Note: the PDK is modified. The flow below ran on IHP SG13G2 with a modified .lib file, in which the cells' delays, pin capacitances and power were randomly rescaled. The results are therefore not those of the original IHP SG13G2. The other PDK files (.lef, .gds, wire RC) are unchanged.

==> src/rtl/vec_deser_pkg.sv <==
// -----------------------------------------------------------------------------
// vec_deser_pkg
// Shared types and sizing helpers for the vec_deserializer block.
//   vec_deser_st_e : control FSM state (FILL collects elements, HOLD presents
//                    a closed vector until the downstream takes it)
//   cnt_w(n)       : width of a counter that must hold 0..n
//   sum_w(idw, n)  : width of an unsigned sum of n elements of idw bits
// -----------------------------------------------------------------------------
package vec_deser_pkg;

  typedef enum logic {
    ST_FILL,
    ST_HOLD
  } vec_deser_st_e;

  function automatic int cnt_w(input int n);
    return $clog2(n + 1);
  endfunction

  function automatic int sum_w(input int idw, input int n);
    return idw + $clog2(n);
  endfunction

endpackage

==> src/rtl/vec_deser_ctrl.sv <==
// -----------------------------------------------------------------------------
// vec_deser_ctrl
// Control path of the serial-to-parallel packer: FILL/HOLD FSM, write index,
// input ready and packed-vector valid/count. The data slots live in the top.
// Ports:
//   i_clk, i_rst_n  clock, asynchronous active-low reset
//   i_flush         synchronous clear, wins over accept and handoff
//   i_vld, i_last   upstream element valid / last-of-frame marker
//   i_rdy           downstream ready
//   o_rdy           ready to accept an element
//   o_vld, o_cnt    packed vector valid and its number of real elements
//   o_wr_en         store the current element this cycle
//   o_wr_idx        slot the current element goes to
//   o_clr           zero all slots (and the running sum) this cycle
// -----------------------------------------------------------------------------
module vec_deser_ctrl
  import vec_deser_pkg::*;
#(
  parameter  int DATA_NUM = 8,
  localparam int CNT_W    = cnt_w(DATA_NUM),
  localparam int IDX_W    = $clog2(DATA_NUM)
) (
  input  logic             i_clk,
  input  logic             i_rst_n,
  input  logic             i_flush,
  input  logic             i_vld,
  input  logic             i_last,
  input  logic             i_rdy,
  output logic             o_rdy,
  output logic             o_vld,
  output logic [CNT_W-1:0] o_cnt,
  output logic             o_wr_en,
  output logic [IDX_W-1:0] o_wr_idx,
  output logic             o_clr
);

  localparam logic [IDX_W-1:0] LAST_IDX = IDX_W'(DATA_NUM - 1);

  vec_deser_st_e    r_state;
  logic [IDX_W-1:0] r_wr_idx;
  logic             w_acc;
  logic             w_handoff;
  logic             w_close;

  // In HOLD the block can take an element only in the cycle the held vector
  // leaves, so o_rdy follows the downstream ready there.
  assign o_rdy     = (r_state == ST_FILL) | i_rdy;
  assign w_acc     = i_vld & o_rdy;
  assign w_handoff = o_vld & i_rdy;

  // An accept in HOLD always coincides with a handoff: that element starts
  // the next vector in slot 0.
  assign o_wr_idx  = (r_state == ST_HOLD) ? '0 : r_wr_idx;
  assign o_wr_en   = w_acc & ~i_flush;
  assign o_clr     = i_flush | w_handoff;

  // Last slot filled or frame ended: one close either way, never an empty
  // vector.
  assign w_close   = i_last | (o_wr_idx == LAST_IDX);

  // NOTE: sequential state uses non-blocking assignments so every register
  // samples the pre-edge values, independent of statement order.
  always_ff @(posedge i_clk or negedge i_rst_n) begin
    if (!i_rst_n) begin
      r_state  <= ST_FILL;
      r_wr_idx <= '0;
      o_vld    <= 1'b0;
      o_cnt    <= '0;
    end else if (i_flush) begin
      r_state  <= ST_FILL;
      r_wr_idx <= '0;
      o_vld    <= 1'b0;
      o_cnt    <= '0;
    end else if (o_wr_en && w_close) begin
      r_state  <= ST_HOLD;
      r_wr_idx <= '0;
      o_vld    <= 1'b1;
      o_cnt    <= CNT_W'(o_wr_idx) + CNT_W'(1);
    end else if (o_wr_en) begin
      r_state  <= ST_FILL;
      r_wr_idx <= o_wr_idx + 1'b1;
      o_vld    <= 1'b0;
      o_cnt    <= '0;
    end else if (w_handoff) begin
      r_state  <= ST_FILL;
      r_wr_idx <= '0;
      o_vld    <= 1'b0;
      o_cnt    <= '0;
    end
  end

endmodule

==> src/rtl/vec_deserializer.sv <==
// -----------------------------------------------------------------------------
// vec_deserializer
// Serial-to-parallel packer in front of the tree adder. Collects IDW-bit
// elements, one per accepted beat, into a packed [DATA_NUM-1:0][IDW-1:0]
// vector. Short frames (i_last) close early; unused slots read zero so the
// adder's sum stays exact.
// Optional feature, macro VEC_DESER_SUM_EN: adds o_sum, a registered running
// sum of the collected elements, valid together with o_vld.
// Ports:
//   i_clk, i_rst_n  clock, asynchronous active-low reset
//   i_flush         synchronous clear of partial/held vector
//   i_vld, i_data   input element handshake and payload
//   i_last          element is the last of its frame
//   o_rdy           ready to accept an element
//   o_vld, o_data   packed vector handshake and payload, element k at o_data[k]
//   o_cnt           number of real elements in o_data (1..DATA_NUM)
//   o_sum           (VEC_DESER_SUM_EN only) sum of o_data elements
//   i_rdy           downstream ready
// -----------------------------------------------------------------------------
module vec_deserializer
  import vec_deser_pkg::*;
#(
  parameter  int IDW      = 10,
  parameter  int DATA_NUM = 8,
  localparam int CNT_W    = cnt_w(DATA_NUM),
  localparam int IDX_W    = $clog2(DATA_NUM)
`ifdef VEC_DESER_SUM_EN
  ,
  localparam int SUM_W    = sum_w(IDW, DATA_NUM)
`endif
) (
  input  logic                         i_clk,
  input  logic                         i_rst_n,
  input  logic                         i_flush,
  input  logic                         i_vld,
  input  logic [IDW-1:0]               i_data,
  input  logic                         i_last,
  output logic                         o_rdy,
  output logic                         o_vld,
  output logic [DATA_NUM-1:0][IDW-1:0] o_data,
  output logic [CNT_W-1:0]             o_cnt,
`ifdef VEC_DESER_SUM_EN
  output logic [SUM_W-1:0]             o_sum,
`endif
  input  logic                         i_rdy
);

  logic                         w_wr_en;
  logic                         w_clr;
  logic [IDX_W-1:0]             w_wr_idx;
  logic [DATA_NUM-1:0][IDW-1:0] w_data_nxt;

  vec_deser_ctrl #(
    .DATA_NUM (DATA_NUM)
  ) u_ctrl (
    .i_clk    (i_clk),
    .i_rst_n  (i_rst_n),
    .i_flush  (i_flush),
    .i_vld    (i_vld),
    .i_last   (i_last),
    .i_rdy    (i_rdy),
    .o_rdy    (o_rdy),
    .o_vld    (o_vld),
    .o_cnt    (o_cnt),
    .o_wr_en  (w_wr_en),
    .o_wr_idx (w_wr_idx),
    .o_clr    (w_clr)
  );

  // Clearing on every handoff is what provides the zero-fill: slots beyond
  // the write index of a new vector are already zero when it closes.
  // NOTE: the combinational next-state block assigns a full default first,
  // so no path leaves a bit unassigned and no latch is inferred.
  always_comb begin
    w_data_nxt = w_clr ? '0 : o_data;
    if (w_wr_en) begin
      w_data_nxt[w_wr_idx] = i_data;
    end
  end

  // NOTE: the slots are a flop bank, not a RAM, and are reset because the
  // output vector must read zero straight out of reset.
  always_ff @(posedge i_clk or negedge i_rst_n) begin
    if (!i_rst_n) begin
      o_data <= '0;
    end else begin
      o_data <= w_data_nxt;
    end
  end

`ifdef VEC_DESER_SUM_EN
  logic [SUM_W-1:0] w_sum_nxt;

  // Mirrors the slot update: cleared with the slots, seeded by the element
  // taken in a handoff cycle, accumulated on every stored element.
  always_comb begin
    w_sum_nxt = w_clr ? '0 : o_sum;
    if (w_wr_en) begin
      w_sum_nxt = w_sum_nxt + SUM_W'(i_data);
    end
  end

  always_ff @(posedge i_clk or negedge i_rst_n) begin
    if (!i_rst_n) begin
      o_sum <= '0;
    end else begin
      o_sum <= w_sum_nxt;
    end
  end
`endif

endmodule

==> config.mk <==
export PLATFORM = ihp-sg13g2
export DESIGN_NAME = vec_deserializer
export DESIGN_NICKNAME = d
export VERILOG_FILES = /design/src/rtl/vec_deser_pkg.sv /design/src/rtl/vec_deser_ctrl.sv /design/src/rtl/vec_deserializer.sv
export SDC_FILE = /design/constraint.sdc
export NUM_CORES = 1
export LEC_CHECK = 0
export BUFFER_PORTS_ARGS = -buffer_cell sg13g2_buf_4
export CAP_MARGIN = 25
export CORE_MARGIN = 20
export CORE_UTILIZATION = 50
export DETAILED_ROUTE_END_ITERATION = 6
export LIB_FILES = /design/modified/sg13g2_stdcell_typ_1p20V_25C.lib
export PLACE_DENSITY = 0.77
export SETUP_SLACK_MARGIN = 0.15
export SYNTH_ARGS = -nofsm -noshare
export SYNTH_HDL_FRONTEND = slang
export SYNTH_SLANG_ARGS = --single-unit
export TNS_END_PERCENT = 50
==> constraint.sdc <==
create_clock -name i_clk -period 1.1 [get_ports i_clk]
set_input_delay 0 -clock i_clk [delete_from_list [all_inputs] [get_ports i_clk]]
set_output_delay 0 -clock i_clk [all_outputs]
set_load 0.05 [all_outputs]
==> ihp-sg13g2_excerpts/config.mk <==
# Some lines of ihp-sg13g2/config.mk
# The design's config.mk overrides what is set with ?=.
export DONT_USE_CELLS += \
sg13g2_lgcp_1 \
sg13g2_sighold \
sg13g2_slgcp_1 \
sg13g2_dfrbp_2
export IO_PLACER_V ?= Metal2
export IO_PLACER_H ?= Metal3
export MIN_ROUTING_LAYER    ?= Metal2
export MAX_ROUTING_LAYER    ?= Metal5
==> ihp-sg13g2_excerpts/tech.lef <==
# Some lines of ihp-sg13g2/lef/sg13g2_tech.lef
LAYER Metal1
  TYPE ROUTING ;
  DIRECTION HORIZONTAL ;
  PITCH 0.42 ;
  WIDTH 0.16 ;
END Metal1
LAYER Metal2
  TYPE ROUTING ;
  DIRECTION VERTICAL ;
  PITCH 0.48 ;
  WIDTH 0.20 ;
END Metal2
LAYER Metal3
  TYPE ROUTING ;
  DIRECTION HORIZONTAL ;
  PITCH 0.42 ;
  WIDTH 0.20 ;
END Metal3
LAYER Metal4
  TYPE ROUTING ;
  DIRECTION VERTICAL ;
  PITCH 0.48 ;
  WIDTH 0.20 ;
END Metal4
LAYER Metal5
  TYPE ROUTING ;
  DIRECTION HORIZONTAL ;
  PITCH 0.42 ;
  WIDTH 0.20 ;
END Metal5
# Some lines of ihp-sg13g2/lef/sg13g2_stdcell.lef
SITE CoreSite
  CLASS CORE ;
  SIZE 0.48 BY 3.78 ;
END CoreSite
==> ihp-sg13g2_excerpts/setRC.tcl <==
# Some lines of ihp-sg13g2/setRC.tcl
# kohm/um and pF/um, for estimates until the routed wires are extracted.
set_layer_rc -layer Metal2 -resistance 2.53519E-03 -capacitance 1.69121E-04
set_layer_rc -layer Metal3 -resistance 1.54329E-03 -capacitance 1.82832E-04
set_layer_rc -layer Metal4 -resistance 6.31424E-04 -capacitance 1.66454E-04
set_layer_rc -layer Metal5 -resistance 6.84051E-04 -capacitance 8.57431E-05
set_wire_rc -signal -resistance 2.07259E-03 -capacitance 1.73072E-04
set_wire_rc -clock -resistance 2.48603E-03 -capacitance 1.44812E-04
==> ihp-sg13g2_excerpts/modified/cells.lib <==
/* modified .lib: these are not the original PDK's values */
/* An excerpt, not the whole library; the values are the modified ones that the flow read. Cells:
   for some kinds of gate, the type with the most total area after synthesis. Some cells of the
   worst setup path after synthesis are included. Some of that path's arcs have their delay table,
   with only the index points near the path's slews and loads. Of an arc's conditions, only those
   that set its delay on the path are kept. Further tables are examples, with their first few index
   points only. Other cells, attributes and tables are omitted. */
/* /design/modified/sg13g2_stdcell_typ_1p20V_25C.lib (modified) */
library (sg13g2_stdcell_typ_1p20V_25C) {
  delay_model : table_lookup;
  capacitive_load_unit (1,pf);
  leakage_power_unit : "1pW";
  time_unit : "1ns";
  voltage_unit : "1V";
  input_threshold_pct_fall : 50;
  input_threshold_pct_rise : 50;
  nom_voltage : 1.2;
  output_threshold_pct_fall : 50;
  output_threshold_pct_rise : 50;
  slew_lower_threshold_pct_fall : 20;
  slew_lower_threshold_pct_rise : 20;
  slew_upper_threshold_pct_fall : 80;
  slew_upper_threshold_pct_rise : 80;
  power_lut_template (POWER_7x7ds1) {
    variable_1 : input_transition_time;
    variable_2 : total_output_net_capacitance;
  }
  lu_table_template (TIMING_DELAY_7x7ds1) {
    variable_1 : input_net_transition;
    variable_2 : total_output_net_capacitance;
  }
  power_lut_template (passive_POWER_7x1ds1) {
    variable_1 : input_transition_time;
  }
  cell (sg13g2_a21oi_1) {
    area : 9.072;
    cell_leakage_power : 151.11;
    pin (Y) {
      direction : "output";
      function : "!((A1*A2)+B1)";
      max_capacitance : 0.3;
      timing () {
        related_pin : "A1";
        timing_sense : negative_unate;
        timing_type : combinational;
        cell_rise (TIMING_DELAY_7x7ds1) {
          index_1 ("0.0186, 0.0966");
          index_2 ("0.001, 0.0234, 0.039");
          values ( \
            "0.0600451, 0.22874, 0.343982", \
            "0.0929892, 0.270287, 0.386072" \
          );
        }
      }
    }
    pin (A1) {
      direction : "input";
      capacitance : 0.00298378;
    }
    pin (A2) {
      direction : "input";
      capacitance : 0.003019;
    }
    pin (B1) {
      direction : "input";
      capacitance : 0.00284951;
    }
  }
  cell (sg13g2_and2_1) {
    area : 9.072;
    cell_leakage_power : 202.287;
    pin (X) {
      direction : "output";
      function : "(A*B)";
      max_capacitance : 0.3;
      timing () {
        related_pin : "A";
        timing_sense : positive_unate;
        timing_type : combinational;
        cell_rise (TIMING_DELAY_7x7ds1) {
          index_1 ("0.0186, 0.0966");
          index_2 ("0.001, 0.0234");
          values ( \
            "0.0875127, 0.178308", \
            "0.130003, 0.222083" \
          );
        }
      }
    }
    pin (A) {
      direction : "input";
      capacitance : 0.00244086;
    }
    pin (B) {
      direction : "input";
      capacitance : 0.00243468;
    }
  }
  cell (sg13g2_buf_8) {
    area : 23.5872;
    cell_leakage_power : 886.643;
    pin (X) {
      direction : "output";
      function : "A";
      max_capacitance : 2.4;
      timing () {
        related_pin : "A";
        timing_sense : positive_unate;
        timing_type : combinational;
        cell_rise (TIMING_DELAY_7x7ds1) {
          index_1 ("0.0966, 0.174, 0.3294");
          index_2 ("0.001, 0.1872");
          values ( \
            "0.118035, 0.211296", \
            "0.149028, 0.244763", \
            "0.193843, 0.295202" \
          );
        }
      }
    }
    pin (A) {
      direction : "input";
      capacitance : 0.0071096;
    }
  }
  cell (sg13g2_dfrbpq_1) {
    area : 48.9888;
    cell_leakage_power : 1051.66;
    pin (Q) {
      direction : "output";
      function : "IQ";
      max_capacitance : 0.3;
      timing () {
        related_pin : "CLK";
        timing_sense : non_unate;
        timing_type : rising_edge;
        cell_rise (TIMING_DELAY_7x7ds1) {
          index_1 ("0.0186, 0.0966");
          index_2 ("0.0234, 0.039, 0.0648");
          values ( \
            "0.17946, 0.214546, 0.272761", \
            "0.210359, 0.245539, 0.303463" \
          );
        }
      }
    }
    pin (CLK) {
      direction : "input";
      capacitance : 0.00296356;
      internal_power () {
        rise_power (passive_POWER_7x1ds1) {
          index_1 ("0.0186, 0.0966, 0.174");
          values ( \
            "0.0150236, 0.0144983, 0.0145342" \
          );
        }
      }
    }
    pin (D) {
      direction : "input";
      capacitance : 0.00151899;
    }
    pin (RESET_B) {
      direction : "input";
      capacitance : 0.00544273;
    }
    ff (IQ,IQN) {
      clear : "RESET_B'";
      clocked_on : "CLK";
      next_state : "D";
    }
  }
  cell (sg13g2_inv_1) {
    area : 5.4432;
    cell_leakage_power : 83.7943;
    pin (Y) {
      direction : "output";
      function : "!(A)";
      max_capacitance : 0.3;
      timing () {
        related_pin : "A";
        timing_sense : negative_unate;
        timing_type : combinational;
        cell_rise (TIMING_DELAY_7x7ds1) {
          index_1 ("0.0186, 0.0966, 0.174");
          index_2 ("0.001, 0.0234");
          values ( \
            "0.0263228, 0.108668", \
            "0.0509868, 0.163045", \
            "0.0633079, 0.206118" \
          );
        }
      }
    }
    pin (A) {
      direction : "input";
      capacitance : 0.00335492;
    }
  }
  cell (sg13g2_mux2_1) {
    area : 18.144;
    cell_leakage_power : 495.141;
    pin (X) {
      direction : "output";
      function : "(!S*A0)+(S*A1)";
      max_capacitance : 0.3;
      timing () {
        related_pin : "S";
        timing_sense : negative_unate;
        timing_type : combinational;
        when : "(A0 * !A1)";
        cell_rise (TIMING_DELAY_7x7ds1) {
          index_1 ("0.0186, 0.0966");
          index_2 ("0.001, 0.0234, 0.039");
          values ( \
            "0.112095, 0.17926, 0.221632", \
            "0.144397, 0.211663, 0.254049" \
          );
        }
      }
    }
    pin (A0) {
      direction : "input";
      capacitance : 0.00255811;
    }
    pin (A1) {
      direction : "input";
      capacitance : 0.00265384;
    }
    pin (S) {
      direction : "input";
      capacitance : 0.00464629;
    }
  }
  cell (sg13g2_nand2_1) {
    area : 7.2576;
    pin (Y) {
      direction : "output";
      function : "!(A*B)";
      max_capacitance : 0.3;
      timing () {
        related_pin : "B";
        timing_sense : negative_unate;
        timing_type : combinational;
        cell_rise (TIMING_DELAY_7x7ds1) {
          index_1 ("0.3294, 0.6408, 1.263");
          index_2 ("0.001, 0.0234");
          values ( \
            "0.0941381, 0.249033", \
            "0.119007, 0.337617", \
            "0.146859, 0.452436" \
          );
        }
      }
    }
    pin (A) {
      direction : "input";
      capacitance : 0.00225103;
    }
    pin (B) {
      direction : "input";
      capacitance : 0.00232293;
    }
  }
  cell (sg13g2_nand2b_1) {
    area : 9.072;
    pin (Y) {
      direction : "output";
      function : "!(!A_N*B)";
      max_capacitance : 0.3;
      timing () {
        related_pin : "B";
        timing_sense : negative_unate;
        timing_type : combinational;
        cell_fall (TIMING_DELAY_7x7ds1) {
          index_1 ("0.0186, 0.0966");
          index_2 ("0.039, 0.0648, 0.108");
          values ( \
            "0.220037, 0.338299, 0.536386", \
            "0.260789, 0.37954, 0.57781" \
          );
        }
      }
    }
    pin (A_N) {
      direction : "input";
      capacitance : 0.0017489;
    }
    pin (B) {
      direction : "input";
      capacitance : 0.00235979;
    }
  }
  cell (sg13g2_nand3_1) {
    area : 9.072;
    cell_leakage_power : 90.6722;
    pin (Y) {
      direction : "output";
      function : "!(A*B*C)";
      max_capacitance : 0.3;
      internal_power () {
        related_pin : "C";
        rise_power (POWER_7x7ds1) {
          index_1 ("0.0186, 0.0966, 0.174");
          index_2 ("0.001, 0.0234, 0.039");
          values ( \
            "0.00321315, 0.00322943, 0.00317531", \
            "0.00292309, 0.00308367, 0.00307574", \
            "0.00300491, 0.00300661, 0.00305003" \
          );
        }
      }
    }
    pin (A) {
      direction : "input";
      capacitance : 0.00224622;
    }
    pin (B) {
      direction : "input";
      capacitance : 0.0023474;
    }
    pin (C) {
      direction : "input";
      capacitance : 0.00232375;
    }
  }
  cell (sg13g2_nor2_2) {
    area : 10.8864;
    pin (Y) {
      direction : "output";
      function : "!(A+B)";
      max_capacitance : 0.3;
      timing () {
        related_pin : "A";
        timing_sense : negative_unate;
        timing_type : combinational;
        cell_fall (TIMING_DELAY_7x7ds1) {
          index_1 ("0.0966, 0.174");
          index_2 ("0.001, 0.0234");
          values ( \
            "0.0444898, 0.0836891", \
            "0.0574109, 0.109007" \
          );
        }
      }
    }
    pin (A) {
      direction : "input";
      capacitance : 0.00562922;
    }
    pin (B) {
      direction : "input";
      capacitance : 0.00543619;
    }
  }
  cell (sg13g2_nor2b_1) {
    area : 9.072;
    cell_leakage_power : 203.202;
    pin (Y) {
      direction : "output";
      function : "!(A+!B_N)";
      max_capacitance : 0.3;
    }
    pin (A) {
      direction : "input";
      capacitance : 0.00283578;
    }
    pin (B_N) {
      direction : "input";
      capacitance : 0.00219795;
    }
  }
  cell (sg13g2_o21ai_1) {
    area : 9.072;
    cell_leakage_power : 234.284;
    pin (Y) {
      direction : "output";
      function : "!((A1+A2)*B1)";
      max_capacitance : 0.3;
      timing () {
        related_pin : "A1";
        timing_sense : negative_unate;
        timing_type : combinational;
        cell_rise (TIMING_DELAY_7x7ds1) {
          index_1 ("0.0186, 0.0966, 0.174");
          index_2 ("0.001, 0.0234, 0.039");
          values ( \
            "0.0494627, 0.165484, 0.244928", \
            "0.0705577, 0.189464, 0.269117", \
            "0.0842742, 0.209986, 0.289931" \
          );
        }
      }
      internal_power () {
        related_pin : "B1";
        rise_power (POWER_7x7ds1) {
          index_1 ("0.0186, 0.0966, 0.174");
          index_2 ("0.001, 0.0234, 0.039");
          values ( \
            "0.00233029, 0.00303695, 0.00302646", \
            "0.00211926, 0.00271218, 0.0027658", \
            "0.00232328, 0.00251313, 0.00270076" \
          );
        }
      }
    }
    pin (A1) {
      direction : "input";
      capacitance : 0.00293325;
    }
    pin (A2) {
      direction : "input";
      capacitance : 0.00290632;
    }
    pin (B1) {
      direction : "input";
      capacitance : 0.00279238;
    }
  }
  cell (sg13g2_or2_1) {
    area : 9.072;
    cell_leakage_power : 124.087;
    pin (X) {
      direction : "output";
      function : "(A+B)";
      max_capacitance : 0.3;
      timing () {
        related_pin : "A";
        timing_sense : positive_unate;
        timing_type : combinational;
        cell_rise (TIMING_DELAY_7x7ds1) {
          index_1 ("0.0186, 0.0966, 0.174");
          index_2 ("0.001, 0.0234, 0.039");
          values ( \
            "0.05073, 0.110107, 0.149197", \
            "0.0841774, 0.144025, 0.183163", \
            "0.105747, 0.166378, 0.205478" \
          );
        }
      }
    }
    pin (A) {
      direction : "input";
      capacitance : 0.00269094;
    }
    pin (B) {
      direction : "input";
      capacitance : 0.00250386;
    }
  }
  cell (sg13g2_xor2_1) {
    area : 14.5152;
    cell_leakage_power : 356.697;
    pin (X) {
      direction : "output";
      function : "(A^B)";
      max_capacitance : 0.3;
      timing () {
        related_pin : "A";
        timing_sense : non_unate;
        timing_type : combinational;
        cell_rise (TIMING_DELAY_7x7ds1) {
          index_1 ("0.0186, 0.0966, 0.174");
          index_2 ("0.001, 0.0234, 0.039");
          values ( \
            "0.0575517, 0.186854, 0.275412", \
            "0.0855928, 0.219292, 0.308138", \
            "0.102753, 0.246597, 0.336188" \
          );
        }
      }
    }
    pin (A) {
      direction : "input";
      capacitance : 0.00540055;
    }
    pin (B) {
      direction : "input";
      capacitance : 0.00482747;
    }
  }
}
(results with the modified .lib)
Use of the excerpt's cells after synthesis
cells by type
  cell             number  area (um^2)
  dfrbpq_1         88      4311.0
  o21ai_1          80      725.8
  nand3_1          79      716.7
  mux2_1           10      181.4
  buf_8            6       141.5
  and2_1           11      99.8
  inv_1            11      59.9
  nand2_1          7       50.8
  nand2b_1         5       45.4
  nor2b_1          4       36.3
  xor2_1           2       29.0
  a21oi_1          2       18.1
  nor2_2           1       10.9
  or2_1            1       9.1
  other types (8)  32      339.3
  total            339     6775.0

Cell delays on the worst setup path before layout
Ideal clock, no wire load.

start of the path
  path type = reg2reg
  clock arrival at the launching flip-flop = 0.0000 ns

arc by arc
  cell      arc     edges       slew at the input (ns)  load (pF)  arc delay (ns)  arrival at the output (ns)
  dfrbpq_1  CLK->Q  rise->rise  0.0000                  0.0572     0.2483          0.2483
  buf_8     A->X    rise->rise  0.1933                  0.0325     0.1709          0.4193
  nand2b_1  B->Y    rise->fall  0.0472                  0.0550     0.3083          0.7276
  nand2_1   B->Y    fall->rise  0.3544                  0.0083     0.1480          0.8756
  nor2_2    A->Y    rise->fall  0.1176                  0.0070     0.0594          0.9350
  buf_8     A->X    fall->fall  0.0370                  0.0460     0.1106          1.0455
  mux2_1    S->X    fall->rise  0.0418                  0.0015     0.1232          1.1688

at the end point
  data arrival time = 1.1688 ns
  data required time = 1.0051 ns
  setup slack = -0.1637 ns

(results with the modified .lib)
==> impl_results.rst <==
.. list-table::
   :header-rows: 1

   * - Metric
     - Value
   * - Area fraction of the dominant cell type after synthesis
     - 63.6%
   * - Detailed Route WL
     - 16.6 mm
   * - HPWL reported at the end of detailed placement
     - 11.9 mm
   * - Pin count of the biggest net entering global routing
     - 17
   * - Largest cells by area after synthesis
     - sg13g2_dfrbpq_1 64%, sg13g2_o21ai_1 11%, sg13g2_nand3_1 11%
   * - Number of buffers created by CTS
     - 17
   * - Total design power
     - 9.48 mW
   * - CTS tree
     - done
   * - Final Hold Violating Endpoints
     - 7
   * - Max-fanout violation count
     - 1
   * - Period minus WS final
     - 1030 ps
   * - Final setup violation count
     - 0
   * - Count of buffers inserted at the top-level ports
     - slightly above 100
   * - Element type at the critical path end
     - flip-flop
   * - GRT Residual Overflow
     - 0
   * - Clock power frac
     - 30.1%
   * - Fill cell count
     - 520
   * - Synth unique cells
     - 22
   * - Required @ worst endpoint
     - 1400 ps
   * - Tap cells
     - 0
   * - Full die area
     - 24,500 sq um
   * - Upper clock frequency limit
     - slightly below 1000 MHz
   * - Via count of the first global-routing pass
     - 3,285
   * - Sequential share of power
     - 63.0%
   * - Number of standard cells in the layout, taps in and fillers out
     - 538
   * - Vias per Instance
     - approximately 6.1
   * - Final clock period utilization by the worst path
     - 93.8%
   * - Internal power consumption
     - between 8 and 9 mW
   * - Net Switching
     - 1.15 mW
   * - Power per standard cell area
     - 981 nW/um^2
   * - Worst Max-Slew Pin Slew
     - approximately 380 ps
   * - Clock buffer depth
     - 2
   * - Combinational Power Share
     - 6.9%
   * - Diodes inserted
     - 0
   * - Starting Density
     - 51.4%
   * - Unrepaired setup endpoints after global routing
     - yes
   * - Number of nets in the finished design
     - 541
   * - Total count of max-transition violations in the final report
     - 0
   * - Detail-routed net length per standard cell
     - 30.8 microns
   * - Detailed-route DRC error count
     - 0
   * - Vertical die dimension
     - between 150 and 200 microns
   * - Worst path arrival time
     - 1330 ps
   * - Number of placement rows
     - 30
   * - Startpoint types
     - flip-flop
   * - Global-route wire length before repair
     - around 24 mm
   * - Violations in the final reports
     - hold timing, fanout limit
   * - Chip width
     - 156 microns
   * - Clock Sinks
     - 88
   * - Most used standard cells in the synthesized netlist
     - 88 x sg13g2_dfrbpq_1, 80 x sg13g2_o21ai_1, 79 x sg13g2_nand3_1
   * - Highest-delay cell along the critical path
     - sg13g2_a21oi_2
   * - CP Class
     - reg2reg
   * - Number of iterations in the first detailed-routing pass
     - 4
   * - Cell count after synthesis
     - 339
   * - Share of total power consumed by net switching
     - about an eighth
   * - Worst Path Max Fanout
     - 6
   * - Total of hold buffers inserted after clock tree synthesis
     - 12
   * - Most instantiated library cell after synthesis
     - sg13g2_dfrbpq_1
   * - Sequential area share after synthesis
     - 63.6%
   * - Leakage
     - 474 nW
   * - Post-synthesis average cell area
     - 20.0 sq um
   * - CP peak stage delay
     - 230 ps
   * - Number of nets with antenna violations after routing
     - 0
   * - Final instance area
     - 9660 sq um
   * - Detailed router's first-iteration violation count
     - 200
   * - Post-synthesis cell area
     - 6770 sq um
   * - Main synth FF type
     - sg13g2_dfrbpq_1
   * - Clock tree root driver cell
     - sg13g2_buf_4
   * - Run status
     - finished with violations
   * - CP Cell Sequence
     - a21oi_2 -> buf_8 -> buf_2 -> nand3_1 -> o21ai_1
   * - Total Routing Usage GR
     - 9.16%
   * - Number of cells in the design after placement
     - around 470
   * - Synthesized Nets
     - 355
   * - H-tree level count
     - 4
   * - Clock transition time at the flip-flop clock pins of the worst setup and hold paths
     - about 50 ps
   * - Cell type with the largest total area after synthesis
     - sg13g2_dfrbpq_1
   * - Core Box Area
     - ~13,000 sq um
   * - Final setup skew
     - 5.96 ps
   * - Class of the worst hold path
     - in2reg
   * - Top-level port count
     - 102
   * - Source-to-sink clock delay at the later pin of the worst-skew pair
     - roughly 410 ps
   * - Max rail drop VDD
     - approximately 9.7 mV
   * - Fraction of layout instances using a drive strength above 1
     - about a third
   * - Worst slack on hold paths
     - -229 ps
   * - Layout Area Growth over Synthesis
     - 42.6%
   * - Initial antenna violation count
     - 0
   * - Post-synthesis sequential element count
     - 88
   * - Yosys synthesis warning count
     - 1
   * - Placer congestion estimate
     - 0.559
   * - Cell area after placement
     - 8340 sq um
   * - Max-capacitance violation count
     - 0
   * - Vias after detailed routing
     - 3,276
   * - Worst max-slew margin expressed relative to the limit
     - 85.0%
   * - Share of the core filled with cells in the final layout
     - 73.4%
   * - Final TNS setup
     - 0 ps
## power groups by stage
| stage | sequential, mW | combinational [mW] | clock (mW) |
|---|---|---|---|
| 2_1_floorplan | 6.13 | 0.180 | 0 |
| 3_3_place_gp | 6.06 | 0.474 | 0 |
| 3_5_place_dp | 6.06 | 0.483 | 0 |
| 4_1_cts | 5.97 | 0.596 | 2.88 |
| 5_1_grt | 5.97 | 0.684 | 3.00 |
| 6_report | 5.97 | 0.652 | 2.86 |
## cell type report
| type | count | area [sq um] | area share, % |
|---|---|---|---|
| repair buffers | 194 | 2680 | 27.7 |
| multi-input cells | 213 | 2050 | 21.2 |
| inverters | 11 | 59.9 | 0.620 |
| clock buffers | 32 | 559 | 5.78 |
| flip-flops and latches | 88 | 4320 | 44.7 |
## layout by cell type (no fill, tap or decap)
cell / n
sg13g2_or2_1: 1
sg13g2_buf_8: 24
sg13g2_nand3b_1: 3
sg13g2_nand2b_1: 5
sg13g2_and2_1: 11
sg13g2_o21ai_1: 80
sg13g2_dfrbpq_2: 3
sg13g2_buf_16: 6
sg13g2_and3_1: 1
sg13g2_nand3_1: 79
sg13g2_inv_1: 11
sg13g2_mux2_1: 10
sg13g2_buf_2: 26
sg13g2_nand2_2: 1
sg13g2_a21oi_2: 1
sg13g2_nand2_1: 6
sg13g2_dfrbpq_1: 85
sg13g2_dlygate4sd3_1: 12
sg13g2_a21oi_1: 2
sg13g2_buf_4: 113
sg13g2_nor2b_1: 3
sg13g2_nor2b_2: 3
sg13g2_nor2_1: 4
sg13g2_buf_1: 45
sg13g2_xor2_1: 2
sg13g2_nor2_2: 1
## per-stage QoR
stage | hold slack, ps | setup WS [ps]
2_1_floorplan | 47.2 | -17.2
3_3_place_gp | 173 | 75.9
3_5_place_dp | 171 | 63.6
4_1_cts | -255 | 98.1
5_1_grt | -260 | 29.1
6_report | -229 | 68.3
## sequential cells by signal, indices dropped and copies added, names as in the netlist
register         cells
o_data              80
u_ctrl.o_cnt         4
u_ctrl.r_wr_idx      3
u_ctrl.o_vld         1
## routing by layer
| metal | GRT usage, % | up-vias | part of all wire [%] | routed length, microns |
|---|---|---|---|---|
| Metal1 | - | 1640 | - | - |
| Metal3 | 14.3 | 77 | 45 | 7470 |
| Metal4 | 0 | 0 | 2.6 | 426 |
| Metal2 | 23.4 | 1559 | 52 | 8680 |
| Metal5 | 0 | - | 0 | 0 |
## cell families (layout without fill, tap and decap cells)
kind of cell              after synthesis  count (layout)  synth area share [%]
buffers and inverters                  38             237                  6.21
and+or+nand+nor                       118             118                  15.9
DFF                                    88              88                  63.6
AOI/OAI and AO/OA                      83              83                  11.2
xor gates and xnor gates                2               2                 0.428
muxes                                  10              10                  2.68
## critical path, delay by kind of cell, from the launching register on
kind	cells	cell delay (ps)
buffers and inverters	2	340
flip-flops	1	170
AO/OA/AOI/OAI	2	280
AND/OR/NAND/NOR	1	130
## worst paths after layout
kind                            slack [ps]  depth (start not counted)              end            start
worst max-delay path                    70                          5       o_data[23]     u_ctrl.o_vld
worst min-delay path                  -230                          2     u_ctrl.o_vld          i_flush
worst max register to register          70                          5       o_data[23]     u_ctrl.o_vld
worst min register to register         240                          2  u_ctrl.o_cnt[0]  u_ctrl.o_cnt[0]
max in group asynchronous              240                          4       o_data[40]          i_rst_n
min in group asynchronous              280                          2       o_data[69]          i_rst_n
## what timing repair did
action | in CTS | in global routing
gates resized for setup | 37 | 20
setup endpoints to repair | 83 | 87
pin swaps | 11 | 29
endpoints found under the hold margin | 31 | 8
setup buffers | 11 | 10
No activity file was read; power rests on OpenSTA's default activity.
